--- src/rtl/uart_pkg.sv ---
// Shared types and helpers for the UART receive path.
package uart_pkg;

    typedef enum logic [2:0] {IDLE, START, DATA, PARITY, STOP, BREAK} rx_state_t;

    localparam int DEFAULT_CLKS_PER_BIT = 868;

    // Bits needed to hold 0..value-1; never less than one.
    function automatic int clog2(input int value);
        int r;
        r = 0;
        for (int v = value - 1; v > 0; v = v >> 1)
            r = r + 1;
        return (r < 1) ? 1 : r;
    endfunction

endpackage

--- src/rtl/sync2.sv ---
// Two-flop synchroniser for an asynchronous pin; reset value is a parameter.
module sync2 #(
    parameter logic RST_VAL = 1'b1
) (
    input  logic clk,
    input  logic rst,
    input  logic d,
    output logic q
);

    logic meta;

    always_ff @(posedge clk or negedge rst) begin
        if (!rst) begin
            meta <= RST_VAL;
            q    <= RST_VAL;
        end else begin
            meta <= d;
            q    <= meta;
        end
    end

endmodule

--- src/rtl/uart_rx_byte.sv ---
// 8N1 UART receiver with a one-entry valid/ready holding register.
// Define UART_RX_PARITY_EN to add an even-parity bit and the parity_err pulse.
module uart_rx_byte
    import uart_pkg::*;
#(
    parameter int CLKS_PER_BIT = DEFAULT_CLKS_PER_BIT,
    parameter int DATA_BITS    = 8
) (
    input  logic                 clk,
    input  logic                 rst,
    input  logic                 rx,
    output logic [DATA_BITS-1:0] rx_data,
    output logic                 rx_valid,
    input  logic                 rx_ready,
    output logic                 frame_err,
`ifdef UART_RX_PARITY_EN
    output logic                 parity_err,
`endif
    output logic                 overrun
);

    localparam int CNT_W = clog2(CLKS_PER_BIT);
    localparam int BIT_W = clog2(DATA_BITS);
    localparam logic [CNT_W-1:0] CNT_LAST = CNT_W'(CLKS_PER_BIT - 1);
    localparam logic [CNT_W-1:0] CNT_MID  = CNT_W'(CLKS_PER_BIT / 2 - 1);
    localparam logic [BIT_W-1:0] BIT_LAST = BIT_W'(DATA_BITS - 1);

    rx_state_t            state;
    logic                 rxs;
    logic [CNT_W-1:0]     clk_cnt;
    logic [BIT_W-1:0]     bit_idx;
    logic [DATA_BITS-1:0] shift_reg;
`ifdef UART_RX_PARITY_EN
    logic                 par_ok;
`endif

    sync2 #(.RST_VAL(1'b1)) u_sync (
        .clk (clk),
        .rst (rst),
        .d   (rx),
        .q   (rxs)
    );

    always_ff @(posedge clk or negedge rst) begin
        if (!rst) begin
            state     <= IDLE;
            clk_cnt   <= '0;
            bit_idx   <= '0;
            shift_reg <= '0;
            rx_data   <= '0;
            rx_valid  <= 1'b0;
            frame_err <= 1'b0;
            overrun   <= 1'b0;
`ifdef UART_RX_PARITY_EN
            par_ok     <= 1'b0;
            parity_err <= 1'b0;
`endif
        end else begin
            frame_err <= 1'b0;
            overrun   <= 1'b0;
`ifdef UART_RX_PARITY_EN
            parity_err <= 1'b0;
`endif
            clk_cnt <= (clk_cnt == CNT_LAST) ? '0 : clk_cnt + 1'b1;
            // A commit below overrides this drain in the same cycle.
            if (rx_valid && rx_ready)
                rx_valid <= 1'b0;

            case (state)
                IDLE: begin
                    clk_cnt <= '0;
                    if (!rxs)
                        state <= START;
                end
                START: begin
                    if (clk_cnt == CNT_MID) begin
                        clk_cnt <= '0;
                        bit_idx <= '0;
                        state   <= rxs ? IDLE : DATA;
                    end
                end
                DATA: begin
                    if (clk_cnt == CNT_LAST) begin
                        shift_reg <= {rxs, shift_reg[DATA_BITS-1:1]};
                        bit_idx   <= bit_idx + 1'b1;
                        if (bit_idx == BIT_LAST)
`ifdef UART_RX_PARITY_EN
                            state <= PARITY;
`else
                            state <= STOP;
`endif
                    end
                end
`ifdef UART_RX_PARITY_EN
                PARITY: begin
                    if (clk_cnt == CNT_LAST) begin
                        par_ok <= (rxs == ^shift_reg);
                        state  <= STOP;
                    end
                end
`endif
                STOP: begin
                    if (clk_cnt == CNT_LAST) begin
                        if (rxs) begin
                            state <= IDLE;
`ifdef UART_RX_PARITY_EN
                            if (!par_ok)
                                parity_err <= 1'b1;
                            else
`endif
                            if (!rx_valid || rx_ready) begin
                                rx_data  <= shift_reg;
                                rx_valid <= 1'b1;
                            end else begin
                                overrun <= 1'b1;
                            end
                        end else begin
                            frame_err <= 1'b1;
                            state     <= BREAK;
                        end
                    end
                end
                BREAK: begin
                    clk_cnt <= '0;
                    if (rxs)
                        state <= IDLE;
                end
                default: state <= IDLE;
            endcase
        end
    end

endmodule
--- config.mk ---
export PLATFORM = asap7
export DESIGN_NAME = uart_rx_byte
export DESIGN_NICKNAME = d
export VERILOG_FILES = /design/src/rtl/uart_pkg.sv /design/src/rtl/sync2.sv /design/src/rtl/uart_rx_byte.sv
export SDC_FILE = /design/constraint.sdc
export NUM_CORES = 1
export LEC_CHECK = 0
export BUFFER_PORTS_ARGS = -buffer_cell BUFx4_ASAP7_75t_R
export CORE_ASPECT_RATIO = 0.7
export CORE_MARGIN = 1
export CORE_UTILIZATION = 54
export CORNER = TC
export CTS_CLUSTER_DIAMETER = 15
export DETAILED_ROUTE_END_ITERATION = 8
export PLACE_DENSITY = 0.77
export SETUP_SLACK_MARGIN = 2.0
export SLEW_MARGIN = 25
export SYNTH_ARGS = -nofsm -noshare
export SYNTH_HDL_FRONTEND = slang
export SYNTH_HIERARCHICAL = 1
export SYNTH_MINIMUM_KEEP_SIZE = 0
export SYNTH_SLANG_ARGS = --single-unit
--- constraint.sdc ---
# times in ps, capacitances in fF
create_clock -name clk -period 320 [get_ports clk]
set_clock_uncertainty 20 [all_clocks]
set_input_delay 96 -clock clk [delete_from_list [all_inputs] [get_ports clk]]
set_output_delay 96 -clock clk [all_outputs]
set_load 2 [all_outputs]
======== After elaboration in Yosys (flattened, before gate mapping) ========
Cells that the tools add are included.
storage, ports and cells
  register bits ........................... 37
  word-level logic and storage cells ...... 62
operators by class
  $add $sub $neg .......................... 2
  equal/unequal tests ..................... 13
  muxes and demuxes ....................... 27
  reductions and logical operators ........ 10
operators by type and width
  operator                                               number
  2-to-1 mux 3 bit                                       9
  2-to-1 mux 10 bit                                      2
  case mux 10 bit (2 select lines)                       1
  case mux 3 bit (5 select lines)                        1
  2-to-1 mux 1 bit                                       12
  adder 10 x 1 -> 10 bit, second input constant          1
  == test 10 bit, second input constant                  1
  == test 10 x 9 -> 1 bit, second input constant         1
  inequality test 2 bit, second input constant           5
  == test 3 bit, second input constant                   3
  case mux 3 bit (2 select lines)                        1
  AND reduction 6 bit                                    1
  AND reduction 4 bit                                    1
  adder 3 x 1 -> 3 bit, second input constant            1
  == test 3 x 1 -> 1 bit, second input constant          1
  == test 3 x 2 -> 1 bit, second input constant          1
  logical NOT 3 bit                                      1
  AND reduction 3 bit                                    1
  2-to-1 mux 2 bit                                       1
  inequality test 2 x 1 -> 1 bit, second input constant  1
  AND reduction 2 bit                                    1
  nonzero test 2 bit                                     1
  OR reduction 2 bit                                     1
  logical AND 1 bit                                      1
  other kinds (2)                                        2

======== Logic depth before layout (Yosys ltp) ========
Gate-level depths: netlist of the first run.
  depth in word-level cells ............... 6
  mapped depth ............................ 7
  depth with buffers taken out ............ 6

======== Cells and area by module ========
The synthesis of the first run kept the hierarchy.
by module, submodules not included
  module        instances  cells each  area each (um^2)  sequential area each (um^2)
  uart_rx_byte  1          175         25.894            13.268
  sync2         1          5           0.948             0.758

======== Worst setup path after synthesis of the first run ========
Ideal clock, no wire load.
  path kind ............................... register -> register
  start point ............................. register clk_cnt[0]
  end point ............................... register rx_data[0]
  library setup time ...................... 25.7 ps
  data arrival time ....................... 269.5 ps
  required time ........................... 274.3 ps
  path slack .............................. 4.7 ps
  stages on the path, launching flop included .. 6
  clock period less this slack ............ 315.3 ps
  cell sequence ........................... DFFASRHQNx1 OR3x1 OR3x2 OR5x2 AND2x2 AOI21x1
on the way
  cells in the longest elaborated chain, start to end .. 2
RTL lines
  what                                  RTL line             source
  start, declared                       uart_rx_byte.sv:30   logic [CNT_W-1:0] clk_cnt;
  start signal, assigned                uart_rx_byte.sv:64   clk_cnt <= (clk_cnt == CNT_LAST) ? '0 : clk_cnt + 1'b1;
  == test 10 bit                        uart_rx_byte.sv:103  if (clk_cnt == CNT_LAST) begin
  AND reduction 4 bit (no source line)  -
  end signal, assigned                  uart_rx_byte.sv:112  rx_data <= shift_reg;
  end, declared                         uart_rx_byte.sv:12   output logic [DATA_BITS-1:0] rx_data,
No other way between the ends.
A chain may end at the register's enable or synchronous reset.

======== Worst setup path after layout of the first run ========
  start point ............................. register clk_cnt[0]
  end point ............................... register rx_data[6]
The elaborated chain is that of the path after synthesis.

==> results of run 1 <==
==> routing by layer <==
| metal | up-vias | global-route usage | share of wire |
|---|---|---|---|
| M3 | 112 | 0.132 | 0.46 |
| M1 | 683 | - | - |
| M7 | - | 0 | 0 |
| M6 | 0 | 0 | 0 |
| M5 | 0 | 0.0185 | 0.022 |
| M4 | 14 | 0.0243 | 0.11 |
| M2 | 991 | 0.197 | 0.40 |
==> layout make-up <==
| cell class | count | area share |
|---|---|---|
| sequential | 37 | 0.435 |
| multi-input combinational | 113 | 0.352 |
| timing repair buffer | 23 | 0.0688 |
| tie | 37 | 0.0502 |
| tap | 42 | 0.0380 |
| inverter | 25 | 0.0357 |
| clock buffer | 5 | 0.0113 |
| clock inverter | 3 | 0.00814 |
==> final timing paths <==
kind	startpoint	end	slack [ps]	depth (start not counted)
max in group asynchronous	rst	u_sync/q	202	1
min in group asynchronous	rst	clk_cnt[6]	27	1
hold reg to reg	u_sync/meta	u_sync/q	30	1
setup / recovery	clk_cnt[0]	rx_data[6]	8	5
hold / removal	rx	u_sync/meta	23	1
setup reg to reg	clk_cnt[0]	rx_data[6]	8	5
==> cells in the final DEF (no fill, tap or decap), drive strengths merged, types with 3 or more instances in the layout <==
| master | instances |
|---|---|
| OR3 | 11 |
| OAI21 | 5 |
| OR2 | 7 |
| AND2 | 21 |
| TIEHI | 37 |
| OR5 | 3 |
| AND3 | 12 |
| OR4 | 4 |
| NOR3 | 3 |
| DFFASRHQN | 37 |
| AO21 | 6 |
| NAND2 | 11 |
| AOI21 | 17 |
| NOR2 | 4 |
| BUF | 28 |
| INV | 28 |
==> cell usage after synthesis <==
cell type and number:
NOR3x1_ASAP7_75t_R 3, OA33x2_ASAP7_75t_R 1, OR2x2_ASAP7_75t_R 7, INVx1_ASAP7_75t_R 23, BUFx2_ASAP7_75t_R 3, XNOR2x2_ASAP7_75t_R 1
AOI22x1_ASAP7_75t_R 1, XOR2x2_ASAP7_75t_R 1, OAI21x1_ASAP7_75t_R 5, OR3x2_ASAP7_75t_R 1, AOI21x1_ASAP7_75t_R 17, INVx3_ASAP7_75t_R 2
AO32x1_ASAP7_75t_R 1, OR3x1_ASAP7_75t_R 10, AND2x2_ASAP7_75t_R 21, AO21x1_ASAP7_75t_R 6, TIEHIx1_ASAP7_75t_R 2, OR5x2_ASAP7_75t_R 1
DFFASRHQNx1_ASAP7_75t_R 37, OA21x2_ASAP7_75t_R 1, OR5x1_ASAP7_75t_R 2, OA211x2_ASAP7_75t_R 2, AND3x1_ASAP7_75t_R 12, AND4x1_ASAP7_75t_R 1
NAND2x1_ASAP7_75t_R 11, NOR2x2_ASAP7_75t_R 1, NOR2x1_ASAP7_75t_R 3, OR4x1_ASAP7_75t_R 4
==> kinds of logic (layout without fill, tap and decap cells) <==
family                    after synthesis  in the layout  synth area share
AOI/OAI and AO/OA                      34             34             0.143
xor gates and xnor gates                2              2            0.0120
buffers and inverters                  28             56            0.0511
DFF                                    37             37             0.523
other                                   2             37           0.00326
and+or+nand+nor                        77             77             0.268
==> stage by stage <==
step	std cells	util
after floorplan	215	-
after global placement	277	0.666
after detailed placement	277	0.666
after CTS	285	0.679
after global routing	285	0.679
final	285	0.679
==> power breakdown <==
group | leakage (nW) | internal [W] | switching (W) | total [W]
Sequential | 6.02 | 0.0000878 | 0.000000287 | 0.0000881
Combinational | 20.6 | 0.00000103 | 0.00000676 | 0.00000781
Clock | 0.648 | 0.0000208 | 0.0000491 | 0.0000699
==> worst max-delay path, delay by kind of cell (launching register included) <==
kind             cells  cell delay, ps
AND/OR/NAND/NOR      4             187
flip-flops           1              72
AO/OA/AOI/OAI        1              12
==> Flow_metrics.wiki, run 1 <==
{| class="wikitable"
! Metric !! Value
|-
| Critical Path RT || 335 ps
|-
| Overall power after layout || 0.000166 W
|-
| Synth cell types || 28
|-
| Placed instance area || 31.6 um^2
|-
| Post-DP HPWL || 358 um
|-
| Post-route antenna net violation count || 0
|-
| Peak fanout along the critical path || 8
|-
| Post-Route Setup TNS || 0 ps
|-
| Post-route DRC || 0
|-
| Category of the critical setup timing path || flop to flop
|-
| Fraction of final layout cells with drive strength greater than 1 || 0.288
|-
| TritonCTS sink count || 37
|-
| Area share of the leading cell type in the synthesized netlist || 0.523
|-
| Mean Syn Cell Area || 0.149 um^2
|-
| Number of CTS-inserted buffers || 5
|-
| Fraction of the yosys area taken by sequential cells || 0.523
|-
| Initial Util || 0.566
|-
| Unrepaired setup endpoints after global routing || no
|-
| Post-CTS Setup Bufs || 0
|-
| Tightest Pin Transition || 99.7 ps
|-
| Last weighted congestion value of the routability-driven placer || 0.577
|-
| Path class of the lowest-slack min-delay path || primary input to flop
|-
| Max Slew Vio Count || 0
|-
| Flip-flop count of the largest register after layout || 10
|-
| Number of input and output port buffers inserted || 14
|-
| Maximum count of clock buffers along a single path || 2
|-
| Global-route wire length before repair || 779 um
|-
| Finished Cell Area || 32.2 um^2
|-
| Leakage || 27.2 nW
|-
| Die boundary height || 7.90 um
|-
| Maximum number of pins on one net before global-route repair || 38
|-
| Kind of start point of the critical path || flop
|-
| Peak supply drop || 2.14 mV
|-
| Area used by multi-input combinational logic || 11.4 um^2
|-
| Power per unit of standard cell area || 5150 mW/mm^2
|-
| Via count || 1,800
|-
| Clock slew at reported path FFs || 37 ps
|-
| Router iterations before antenna repair || 4
|-
| Hold violation total from the final report || 0
|-
| Total I/O pin count || 15
|-
| Status || finished, final reports clean
|-
| Synthesis-stage register bit count || 37
|-
| Largest cells by area after synthesis || DFFASRHQNx1_ASAP7_75t_R (52%), AOI21x1_ASAP7_75t_R (7.4%), AND2x2_ASAP7_75t_R (6.8%), AND3x1_ASAP7_75t_R (3.9%), INVx1_ASAP7_75t_R (3.7%)
|-
| Worst hold margin || 23.0 ps
|-
| Peak clock frequency supported by timing || 3210 MHz
|-
| Critical path's slowest cell || DFFASRHQNx1_ASAP7_75t_R
|-
| Synth Instances || 180
|-
| Number of filler cells placed in the layout || 276
|-
| Number of design-rule violations left by the first detailed-router iteration || 69
|-
| Number of setup violations in the final report || 0
|-
| Vias in the first global route || 1,650
|-
| Routed length on M3 || 212 um
|-
| Cell Chain, Critical Path || OR3x1 > OR3x2 > OR5x2 > AND2x2 > AOI21x1
|-
| Total overflow reported by the global router || 0
|-
| # H-tree levels || 2
|-
| Number of warnings issued by yosys || 33
|-
| Source-to-sink clock delay at the later pin of the worst-skew pair || 54 ps
|-
| TritonCTS clock tree || built
|-
| Number of violations of the max-capacitance limit || 0
|-
| Core area || 47.5 um^2
|-
| Post-CTS Hold Fix Bufs || 0
|-
| Post-cts sizing count || 0
|-
| Horizontal die dimension || 10.4 um
|-
| NumNets Final || 246
|-
| DR WL M4 || 49 um
|-
| Post-synthesis instance area || 26.8 um^2
|-
| P&R area growth vs syn || 20.0%
|-
| Worst setup slack before clock tree synthesis || 15.1 ps
|-
| Area taken by flip-flops and latches || 14.0 um^2
|-
| Number of standard-cell rows in the floorplan || 21
|-
| Minimum setup slack in the final design || 8.09 ps
|-
| Data arrival time of the critical path || 327 ps
|-
| Max transition margin || 0.688
|-
| Total detailed-routing wirelength || 457 um
|-
| Total inserted antenna cells || 0
|-
| DR vias/cell || 6.32
|-
| M2 routed wirelength after detailed routing || 185 um
|-
| Type of destination of the critical path || flop
|-
| Fraction of the cycle the final worst path needs || 0.975
|-
| Die area || 82.3 um^2
|-
| Area leader, netlist || DFFASRHQNx1_ASAP7_75t_R
|-
| Total GRT Usage || 0.0755
|-
| Period minus WS final || 312 ps
|-
| Routed wire length per instance || 1.60 um
|-
| Stage delay of the slowest cell on the critical path || 72 ps
|-
| Root Driver || BUFx2_ASAP7_75t_R
|}
No activity file was read; power rests on OpenSTA's default activity.
==> inputs of run 2 (changes only) <==
--- a/config.mk
+++ b/config.mk
@@ -8,11 +8,11 @@
 export BUFFER_PORTS_ARGS = -buffer_cell BUFx4_ASAP7_75t_R
 export CORE_ASPECT_RATIO = 0.7
 export CORE_MARGIN = 1
-export CORE_UTILIZATION = 54
+export CORE_UTILIZATION = 59
 export CORNER = TC
 export CTS_CLUSTER_DIAMETER = 15
 export DETAILED_ROUTE_END_ITERATION = 8
-export PLACE_DENSITY = 0.77
+export PLACE_DENSITY = 0.8
 export SETUP_SLACK_MARGIN = 2.0
 export SLEW_MARGIN = 25
 export SYNTH_ARGS = -nofsm -noshare
==> constraint.sdc (replaced) <==
# times in ps, capacitances in fF
create_clock -name clk -period 350 [get_ports clk]
set_clock_uncertainty 20 [all_clocks]
set_input_delay 105 -clock clk [delete_from_list [all_inputs] [get_ports clk]]
set_output_delay 105 -clock clk [all_outputs]
set_load 2 [all_outputs]
==> run 2 against run 1 <==
Combinational power fell by 9.7%. Final cell count fell by 2.5%. Register-to-register slack improved by 20 ps. Non-clock buffer count fell by 5. Via count fell by 3.6%. Highest routed layer unchanged.
==> Flow_metrics.wiki, run 2 (synthesis gave the netlist of run 1 again) <==
{| class="wikitable"
! Metric !! Value
|-
| Max Slew Vio Count || 0 (unchanged)
|-
| Number of setup violations in the final report || 0 (unchanged)
|-
| Total detailed-routing wirelength || 412 um (was 457 um)
|-
| Data arrival time of the critical path || 338 ps (was 327 ps)
|-
| Peak supply drop || 1.62 mV (was 2.14 mV)
|-
| Critical Path RT || 366 ps (was 335 ps)
|-
| Peak clock frequency supported by timing || 3100 MHz (was 3210 MHz)
|-
| Period minus WS final || 322 ps (was 312 ps)
|-
| Worst r2r dst || clk_cnt[9] (was rx_data[6])
|-
| Path class of the lowest-slack min-delay path || flop to flop (was primary input to flop)
|-
| Placed instance area || 31.1 um^2 (was 31.6 um^2)
|-
| Leakage || 26.3 nW (was 27.2 nW)
|-
| Worst min-delay path endpoint || u_sync/q (was u_sync/meta)
|-
| Fraction of final layout cells with drive strength greater than 1 || 0.273 (was 0.288)
|-
| # H-tree levels || 2 (unchanged)
|-
| Number of violations of the max-capacitance limit || 0 (unchanged)
|-
| Clock slew at reported path FFs || 32 ps (was 37 ps)
|-
| DR vias/cell || 6.24 (was 6.32)
|-
| Number of input and output port buffers inserted || 14 (unchanged)
|-
| Total GRT Usage || 0.0727 (was 0.0755)
|-
| Maximum number of pins on one net before global-route repair || 38 (unchanged)
|-
| Peak fanout along the critical path || 4 (was 8)
|-
| Category of the critical setup timing path || flop to flop (unchanged)
|-
| Worst min-delay path startpoint || u_sync/meta (was rx)
|-
| Post-route antenna net violation count || 0 (unchanged)
|-
| Min-Delay Path Depth || 1 (unchanged)
|-
| Status || finished, final reports clean (unchanged)
|-
| Unrepaired setup endpoints after global routing || no (unchanged)
|-
| Post-CTS Setup Bufs || 0 (unchanged)
|-
| Number of CTS-inserted buffers || 5 (unchanged)
|-
| TritonCTS clock tree || built (unchanged)
|-
| Last weighted congestion value of the routability-driven placer || 0.559 (was 0.577)
|-
| Initial Util || 0.622 (was 0.566)
|-
| Number of design-rule violations left by the first detailed-router iteration || 14 (was 69)
|-
| Via count || 1,736 (was 1,800)
|-
| Post-cts sizing count || 0 (unchanged)
|-
| Routed wire length per instance || 1.48 um (was 1.60 um)
|-
| Global-route wire length before repair || 721 um (was 779 um)
|-
| Post-DP HPWL || 331 um (was 358 um)
|-
| Post-route core utilization || 0.736 (was 0.679)
|-
| Worst setup slack before clock tree synthesis || 32.5 ps (was 15.1 ps)
|-
| Horizontal die dimension || 10.1 um (was 10.4 um)
|-
| Maximum count of clock buffers along a single path || 2 (unchanged)
|-
| Total I/O pin count || 15 (unchanged)
|-
| Post-Route Setup TNS || 0 ps (unchanged)
|-
| R2R cell count || 6 (was 5)
|-
| Die area || 76.9 um^2 (was 82.3 um^2)
|-
| Number of standard-cell rows in the floorplan || 20 (was 21)
|-
| Total inserted antenna cells || 0 (unchanged)
|-
| Minimum setup slack among reg-to-reg paths || 28 ps (was 8 ps)
|-
| Root Driver || BUFx2_ASAP7_75t_R (unchanged)
|-
| TritonCTS sink count || 37 (unchanged)
|-
| Number of standard cells in the layout, taps in and fillers out || 278 (was 285)
|-
| Fraction of the cycle the final worst path needs || 0.921 (was 0.975)
|-
| Most used cells in the layout excluding fill and tap cells || DFFASRHQNx1_ASAP7_75t_R (37), TIEHIx1_ASAP7_75t_R (37), INVx1_ASAP7_75t_R (23) (unchanged)
|-
| NumNets Final || 241 (was 246)
|-
| Core area || 43.2 um^2 (was 47.5 um^2)
|-
| Max transition margin || 0.722 (was 0.688)
|-
| Post-route DRC || 0 (unchanged)
|-
| Startpoint of the lowest-slack register-to-register path || clk_cnt[1] (was clk_cnt[0])
|-
| Die boundary height || 7.64 um (was 7.90 um)
|-
| Vias in the first global route || 1,617 (was 1,650)
|-
| Hold violation total from the final report || 0 (unchanged)
|-
| Total overflow reported by the global router || 0 (unchanged)
|-
| Kind of start point of the critical path || flop (unchanged)
|-
| Flip-flop count of the largest register after layout || 10 (unchanged)
|-
| Type of destination of the critical path || flop (unchanged)
|-
| Finished Cell Area || 31.8 um^2 (was 32.2 um^2)
|-
| Minimum setup slack in the final design || 27.8 ps (was 8.09 ps)
|-
| Placed insts || 270 (was 277)
|-
| Source-to-sink clock delay at the later pin of the worst-skew pair || 52 ps (was 54 ps)
|-
| Router iterations before antenna repair || 3 (was 4)
|-
| P&R area growth vs syn || 18.4% (was 20.0%)
|-
| Number of filler cells placed in the layout || 241 (was 276)
|-
| Post-CTS Hold Fix Bufs || 0 (unchanged)
|-
| Tightest Pin Transition || 89.1 ps (was 99.7 ps)
|-
| Power per unit of standard cell area || 4880 mW/mm^2 (was 5150 mW/mm^2)
|}
[run 2: cell types whose count changed in the layout (fill, tap and decap cells not counted)]
cell and delta:
INVx5_ASAP7_75t_R -1, BUFx8_ASAP7_75t_R +1, BUFx3_ASAP7_75t_R -5, BUFx2_ASAP7_75t_R +1, INVx4_ASAP7_75t_R -1
[run 2: metal layers]
metal | routed length, um | vias to the layer above | GRT usage | share of wire
M1 | - | 673 | - | -
M2 | 164 | 951 | 0.180 | 0.40
M3 | 194 | 99 | 0.138 | 0.47
M4 | 45 | 13 | 0.0246 | 0.11
M5 | 8 | 0 | 0.0174 | 0.019
M6 | 0 | 0 | 0 | 0
M7 | 0 | - | 0 | 0
[run 2: critical path, stage by stage, from the launching register on]
cell and delay (ps):
DFFASRHQNx1_ASAP7_75t_R 72, BUFx3_ASAP7_75t_R 29, OR5x1_ASAP7_75t_R 56, OR3x1_ASAP7_75t_R 43, OR3x1_ASAP7_75t_R 36, XNOR2x2_ASAP7_75t_R 30, AND2x2_ASAP7_75t_R 19
[run 2: worst max path at each step]
stage	from	to	slack (ps)	depth (start not counted)
6_report	clk_cnt[1]	clk_cnt[9]	28	6
5_1_grt	clk_cnt[1]	clk_cnt[9]	19	6
4_1_cts	clk_cnt[1]	clk_cnt[9]	26	6
3_5_place_dp	clk_cnt[1]	clk_cnt[9]	33	6
3_3_place_gp	clk_cnt[1]	clk_cnt[9]	38	6
2_1_floorplan	clk_cnt[0]	rx_data[0]	35	5
[run 2: cell type report]
class / instances / area [um^2] / share of cell area
Timing Repair Buffer: 18 / 1.78 / 0.0560
Clock buffer: 7 / 0.612 / 0.0193
Tie cell: 37 / 1.62 / 0.0509
Multi-Input combinational cell: 113 / 11.4 / 0.357
Clock inverter: 1 / 0.0729 / 0.00229
Inverter: 25 / 1.15 / 0.0362
Tap cell: 40 / 1.17 / 0.0367
Sequential cell: 37 / 14.0 / 0.441
[run 2: power by group]
group / total (W) / switching (W) / leakage [nW] / internal, W
Combinational: 0.00000705 / 0.00000609 / 19.5 / 0.000000942
Clock: 0.0000675 / 0.0000395 / 0.725 / 0.0000280
Sequential: 0.0000807 / 0.000000267 / 6.02 / 0.0000804
Total: 0.000155 / 0.0000459 / 26.3 / 0.000109
[run 2: per-stage QoR]
step / power (W) / hold slack, ps
after detailed placement: 0.0000905 / 32.7
final: 0.000155 / 31.2
after CTS: 0.000156 / 31.0
after global routing: 0.000159 / 32.1
after floorplan: 0.0000871 / 31.4
after global placement: 0.0000904 / 32.9
==> inputs of run 3 (changes only) <==
==> constraint.sdc (replaced) <==
# times in ps, capacitances in fF
create_clock -name clk -period 350 [get_ports clk]
set_clock_uncertainty 20 [all_clocks]
set_input_delay 17.5 -clock clk [delete_from_list [all_inputs] [get_ports clk]]
set_output_delay 17.5 -clock clk [all_outputs]
set_load 2 [all_outputs]
==> run 3 against run 2 <==
Wire length up 1.5%. Global-route usage about the same. Highest routed layer unchanged. Setup slack better by 2.0 ps. Largest power group unchanged. Power down 1.4%.
==> Flow_metrics.wiki, run 3 (synthesis gave the netlist of run 1 again) <==
{| class="wikitable"
! Metric !! Value
|-
| Status || finished, final reports clean (unchanged)
|-
| Peak supply drop || 2.11 mV (was 1.62 mV)
|-
| Global-route wire length before repair || 725 um (was 721 um)
|-
| Post-DP HPWL || 320 um (was 331 um)
|-
| Post-route antenna net violation count || 0 (unchanged)
|-
| Vias in the first global route || 1,624 (was 1,617)
|-
| Fraction of the cycle the final worst path needs || 0.915 (was 0.921)
|-
| Die boundary height || 7.64 um (unchanged)
|-
| Kind of start point of the critical path || flop (unchanged)
|-
| Number of filler cells placed in the layout || 210 (was 241)
|-
| Unrepaired setup endpoints after global routing || no (unchanged)
|-
| Via count || 1,729 (was 1,736)
|-
| NumNets Final || 248 (was 241)
|-
| Root Driver || BUFx2_ASAP7_75t_R (unchanged)
|-
| Die area || 76.9 um^2 (unchanged)
|-
| Stage delay of the slowest cell on the critical path || 66 ps (was 72 ps)
|-
| Number of setup violations in the final report || 0 (unchanged)
|-
| Hold violation total from the final report || 0 (unchanged)
|-
| Critical path's slowest cell || DFFASRHQNx1_ASAP7_75t_R (unchanged)
|-
| Critical Path RT || 367 ps (was 366 ps)
|-
| Category of the critical setup timing path || flop to flop (unchanged)
|-
| Period minus WS final || 320 ps (was 322 ps)
|-
| TritonCTS clock tree || built (unchanged)
|-
| Type of destination of the critical path || flop (unchanged)
|-
| Routed length on M3 || 200 um (was 194 um)
|-
| Total overflow reported by the global router || 0 (unchanged)
|-
| Maximum count of clock buffers along a single path || 2 (unchanged)
|-
| Total I/O pin count || 15 (unchanged)
|-
| Flip-flop count of the largest register after layout || 10 (unchanged)
|-
| DR vias/cell || 6.11 (was 6.24)
|-
| Source-to-sink clock delay at the later pin of the worst-skew pair || 52 ps (about the same)
|-
| Clock slew at reported path FFs || 31 ps (was 32 ps)
|-
| Post-Route Setup TNS || 0 ps (unchanged)
|-
| M2 routed wirelength after detailed routing || 167 um (was 164 um)
|-
| Last weighted congestion value of the routability-driven placer || 0.551 (was 0.559)
|-
| Peak fanout along the critical path || 5 (was 4)
|-
| Path class of the lowest-slack min-delay path || primary input to flop (was flop to flop)
|-
| Horizontal die dimension || 10.1 um (unchanged)
|-
| Max Slew Vio Count || 0 (unchanged)
|-
| Router iterations before antenna repair || 3 (unchanged)
|-
| Leakage || 26.7 nW (was 26.3 nW)
|-
| Total GRT Usage || 0.0725 (was 0.0727)
|-
| Most prevalent standard cell on the critical path || OR3x1_ASAP7_75t_R (unchanged)
|-
| Routed wire length per instance || 1.48 um (about the same)
|-
| Cell Chain, Critical Path || BUFx3 > OR5x1 > OR3x1 > OR3x1 > XNOR2x2 > AND2x2 (unchanged)
|-
| Area taken by flip-flops and latches || 14.0 um^2 (unchanged)
|-
| Number of violations of the max-capacitance limit || 0 (unchanged)
|-
| Maximum number of pins on one net before global-route repair || 38 (unchanged)
|-
| Max transition margin || 0.484 (was 0.722)
|-
| Initial Util || 0.622 (unchanged)
|-
| Placed instance area || 31.1 um^2 (unchanged)
|-
| Number of standard-cell rows in the floorplan || 20 (unchanged)
|-
| Number of CTS-inserted buffers || 5 (unchanged)
|-
| Total detailed-routing wirelength || 418 um (was 412 um)
|-
| Number of input and output port buffers inserted || 14 (unchanged)
|-
| Most used cells in the layout excluding fill and tap cells || DFFASRHQNx1_ASAP7_75t_R (37), TIEHIx1_ASAP7_75t_R (37), INVx1_ASAP7_75t_R (23) (unchanged)
|-
| DR WL M4 || 43 um (was 45 um)
|-
| # H-tree levels || 2 (unchanged)
|-
| P&R area growth vs syn || 19.9% (was 18.4%)
|-
| Total inserted antenna cells || 0 (unchanged)
|-
| Tightest Pin Transition || 165 ps (was 89.1 ps)
|-
| Fraction of final layout cells with drive strength greater than 1 || 0.288 (was 0.273)
|-
| Data arrival time of the critical path || 337 ps (was 338 ps)
|-
| Post-cts sizing count || 0 (unchanged)
|-
| Peak clock frequency supported by timing || 3120 MHz (was 3100 MHz)
|-
| Finished Cell Area || 32.2 um^2 (was 31.8 um^2)
|-
| Area used by multi-input combinational logic || 11.4 um^2 (unchanged)
|-
| Power per unit of standard cell area || 4760 mW/mm^2 (was 4880 mW/mm^2)
|-
| Number of design-rule violations left by the first detailed-router iteration || 18 (was 14)
|-
| Core area || 43.2 um^2 (unchanged)
|-
| TritonCTS sink count || 37 (unchanged)
|-
| Post-route DRC || 0 (unchanged)
|}
run 3: cell count changes in the layout (fill, tap and decap cells not counted):
cell                previous run  this run
INVx3_ASAP7_75t_R              3         2
BUFx8_ASAP7_75t_R              1         0
BUFx10_ASAP7_75t_R             0         1
BUFx2_ASAP7_75t_R              6        12
run 3: what timing repair did:
action / CTS / global route
setup buffers: 0 / 0
hold buffers: 7 / 0
endpoints found under the hold margin: 40 / 0
run 3: area by class of cell:
| cell class | count | area share |
|---|---|---|
| tie | 37 | 0.0503 |
| inverter | 25 | 0.0358 |
| timing repair buffer | 25 | 0.0711 |
| clock buffer | 6 | 0.0177 |
| multi-input combinational | 113 | 0.353 |
| tap | 40 | 0.0362 |
| sequential | 37 | 0.436 |
run 3: routing by layer:
layer	global-route usage	part of all wire	up-vias
M1	-	-	685
M2	0.174	0.40	932
M3	0.142	0.48	101
M4	0.0241	0.10	11
M5	0.0168	0.014	0
M6	0	0	0
M7	0	0	-
run 3: worst paths after layout:
check / startpoint / to / slack [ps] / cells after the start
worst max register to register: clk_cnt[1] / clk_cnt[9] / 30 / 6
worst min-delay path: rx_ready / overrun / 6 / 4
worst max-delay path: clk_cnt[1] / clk_cnt[9] / 30 / 6
min in group asynchronous: rst / bit_idx[0] / 6 / 3
worst min register to register: u_sync/meta / u_sync/q / 30 / 1
max in group asynchronous: rst / u_sync/meta / 234 / 3
run 3: per-stage QoR:
step	utilization	hold WS [ps]	setup WS [ps]	cells	total power, W
6_report	0.746	5.51	29.8	283	0.000153
5_1_grt	0.746	5.17	24.2	283	0.000158
4_1_cts	0.746	5.72	30.9	283	0.000154
3_5_place_dp	0.721	10.1	34.1	270	0.0000905
3_3_place_gp	0.721	10.1	37.3	270	0.0000904
2_1_floorplan	-	-29.2	34.7	215	0.0000871
run 3: report_power, final:
group | internal (W) | switching, W | leakage [nW] | total [W]
Combinational | 0.00000192 | 0.00000648 | 20.0 | 0.00000841
Sequential | 0.0000805 | 0.000000254 | 6.02 | 0.0000807
Clock | 0.0000266 | 0.0000374 | 0.648 | 0.0000640
run 3: worst max-delay path, delay by kind of cell, from the launching register on:
| kind | cells | cell delay, ps |
|---|---|---|
| flip-flops | 1 | 66 |
| AND/OR/NAND/NOR | 4 | 159 |
| buffers and inverters | 1 | 28 |
| XOR/XNOR | 1 | 32 |
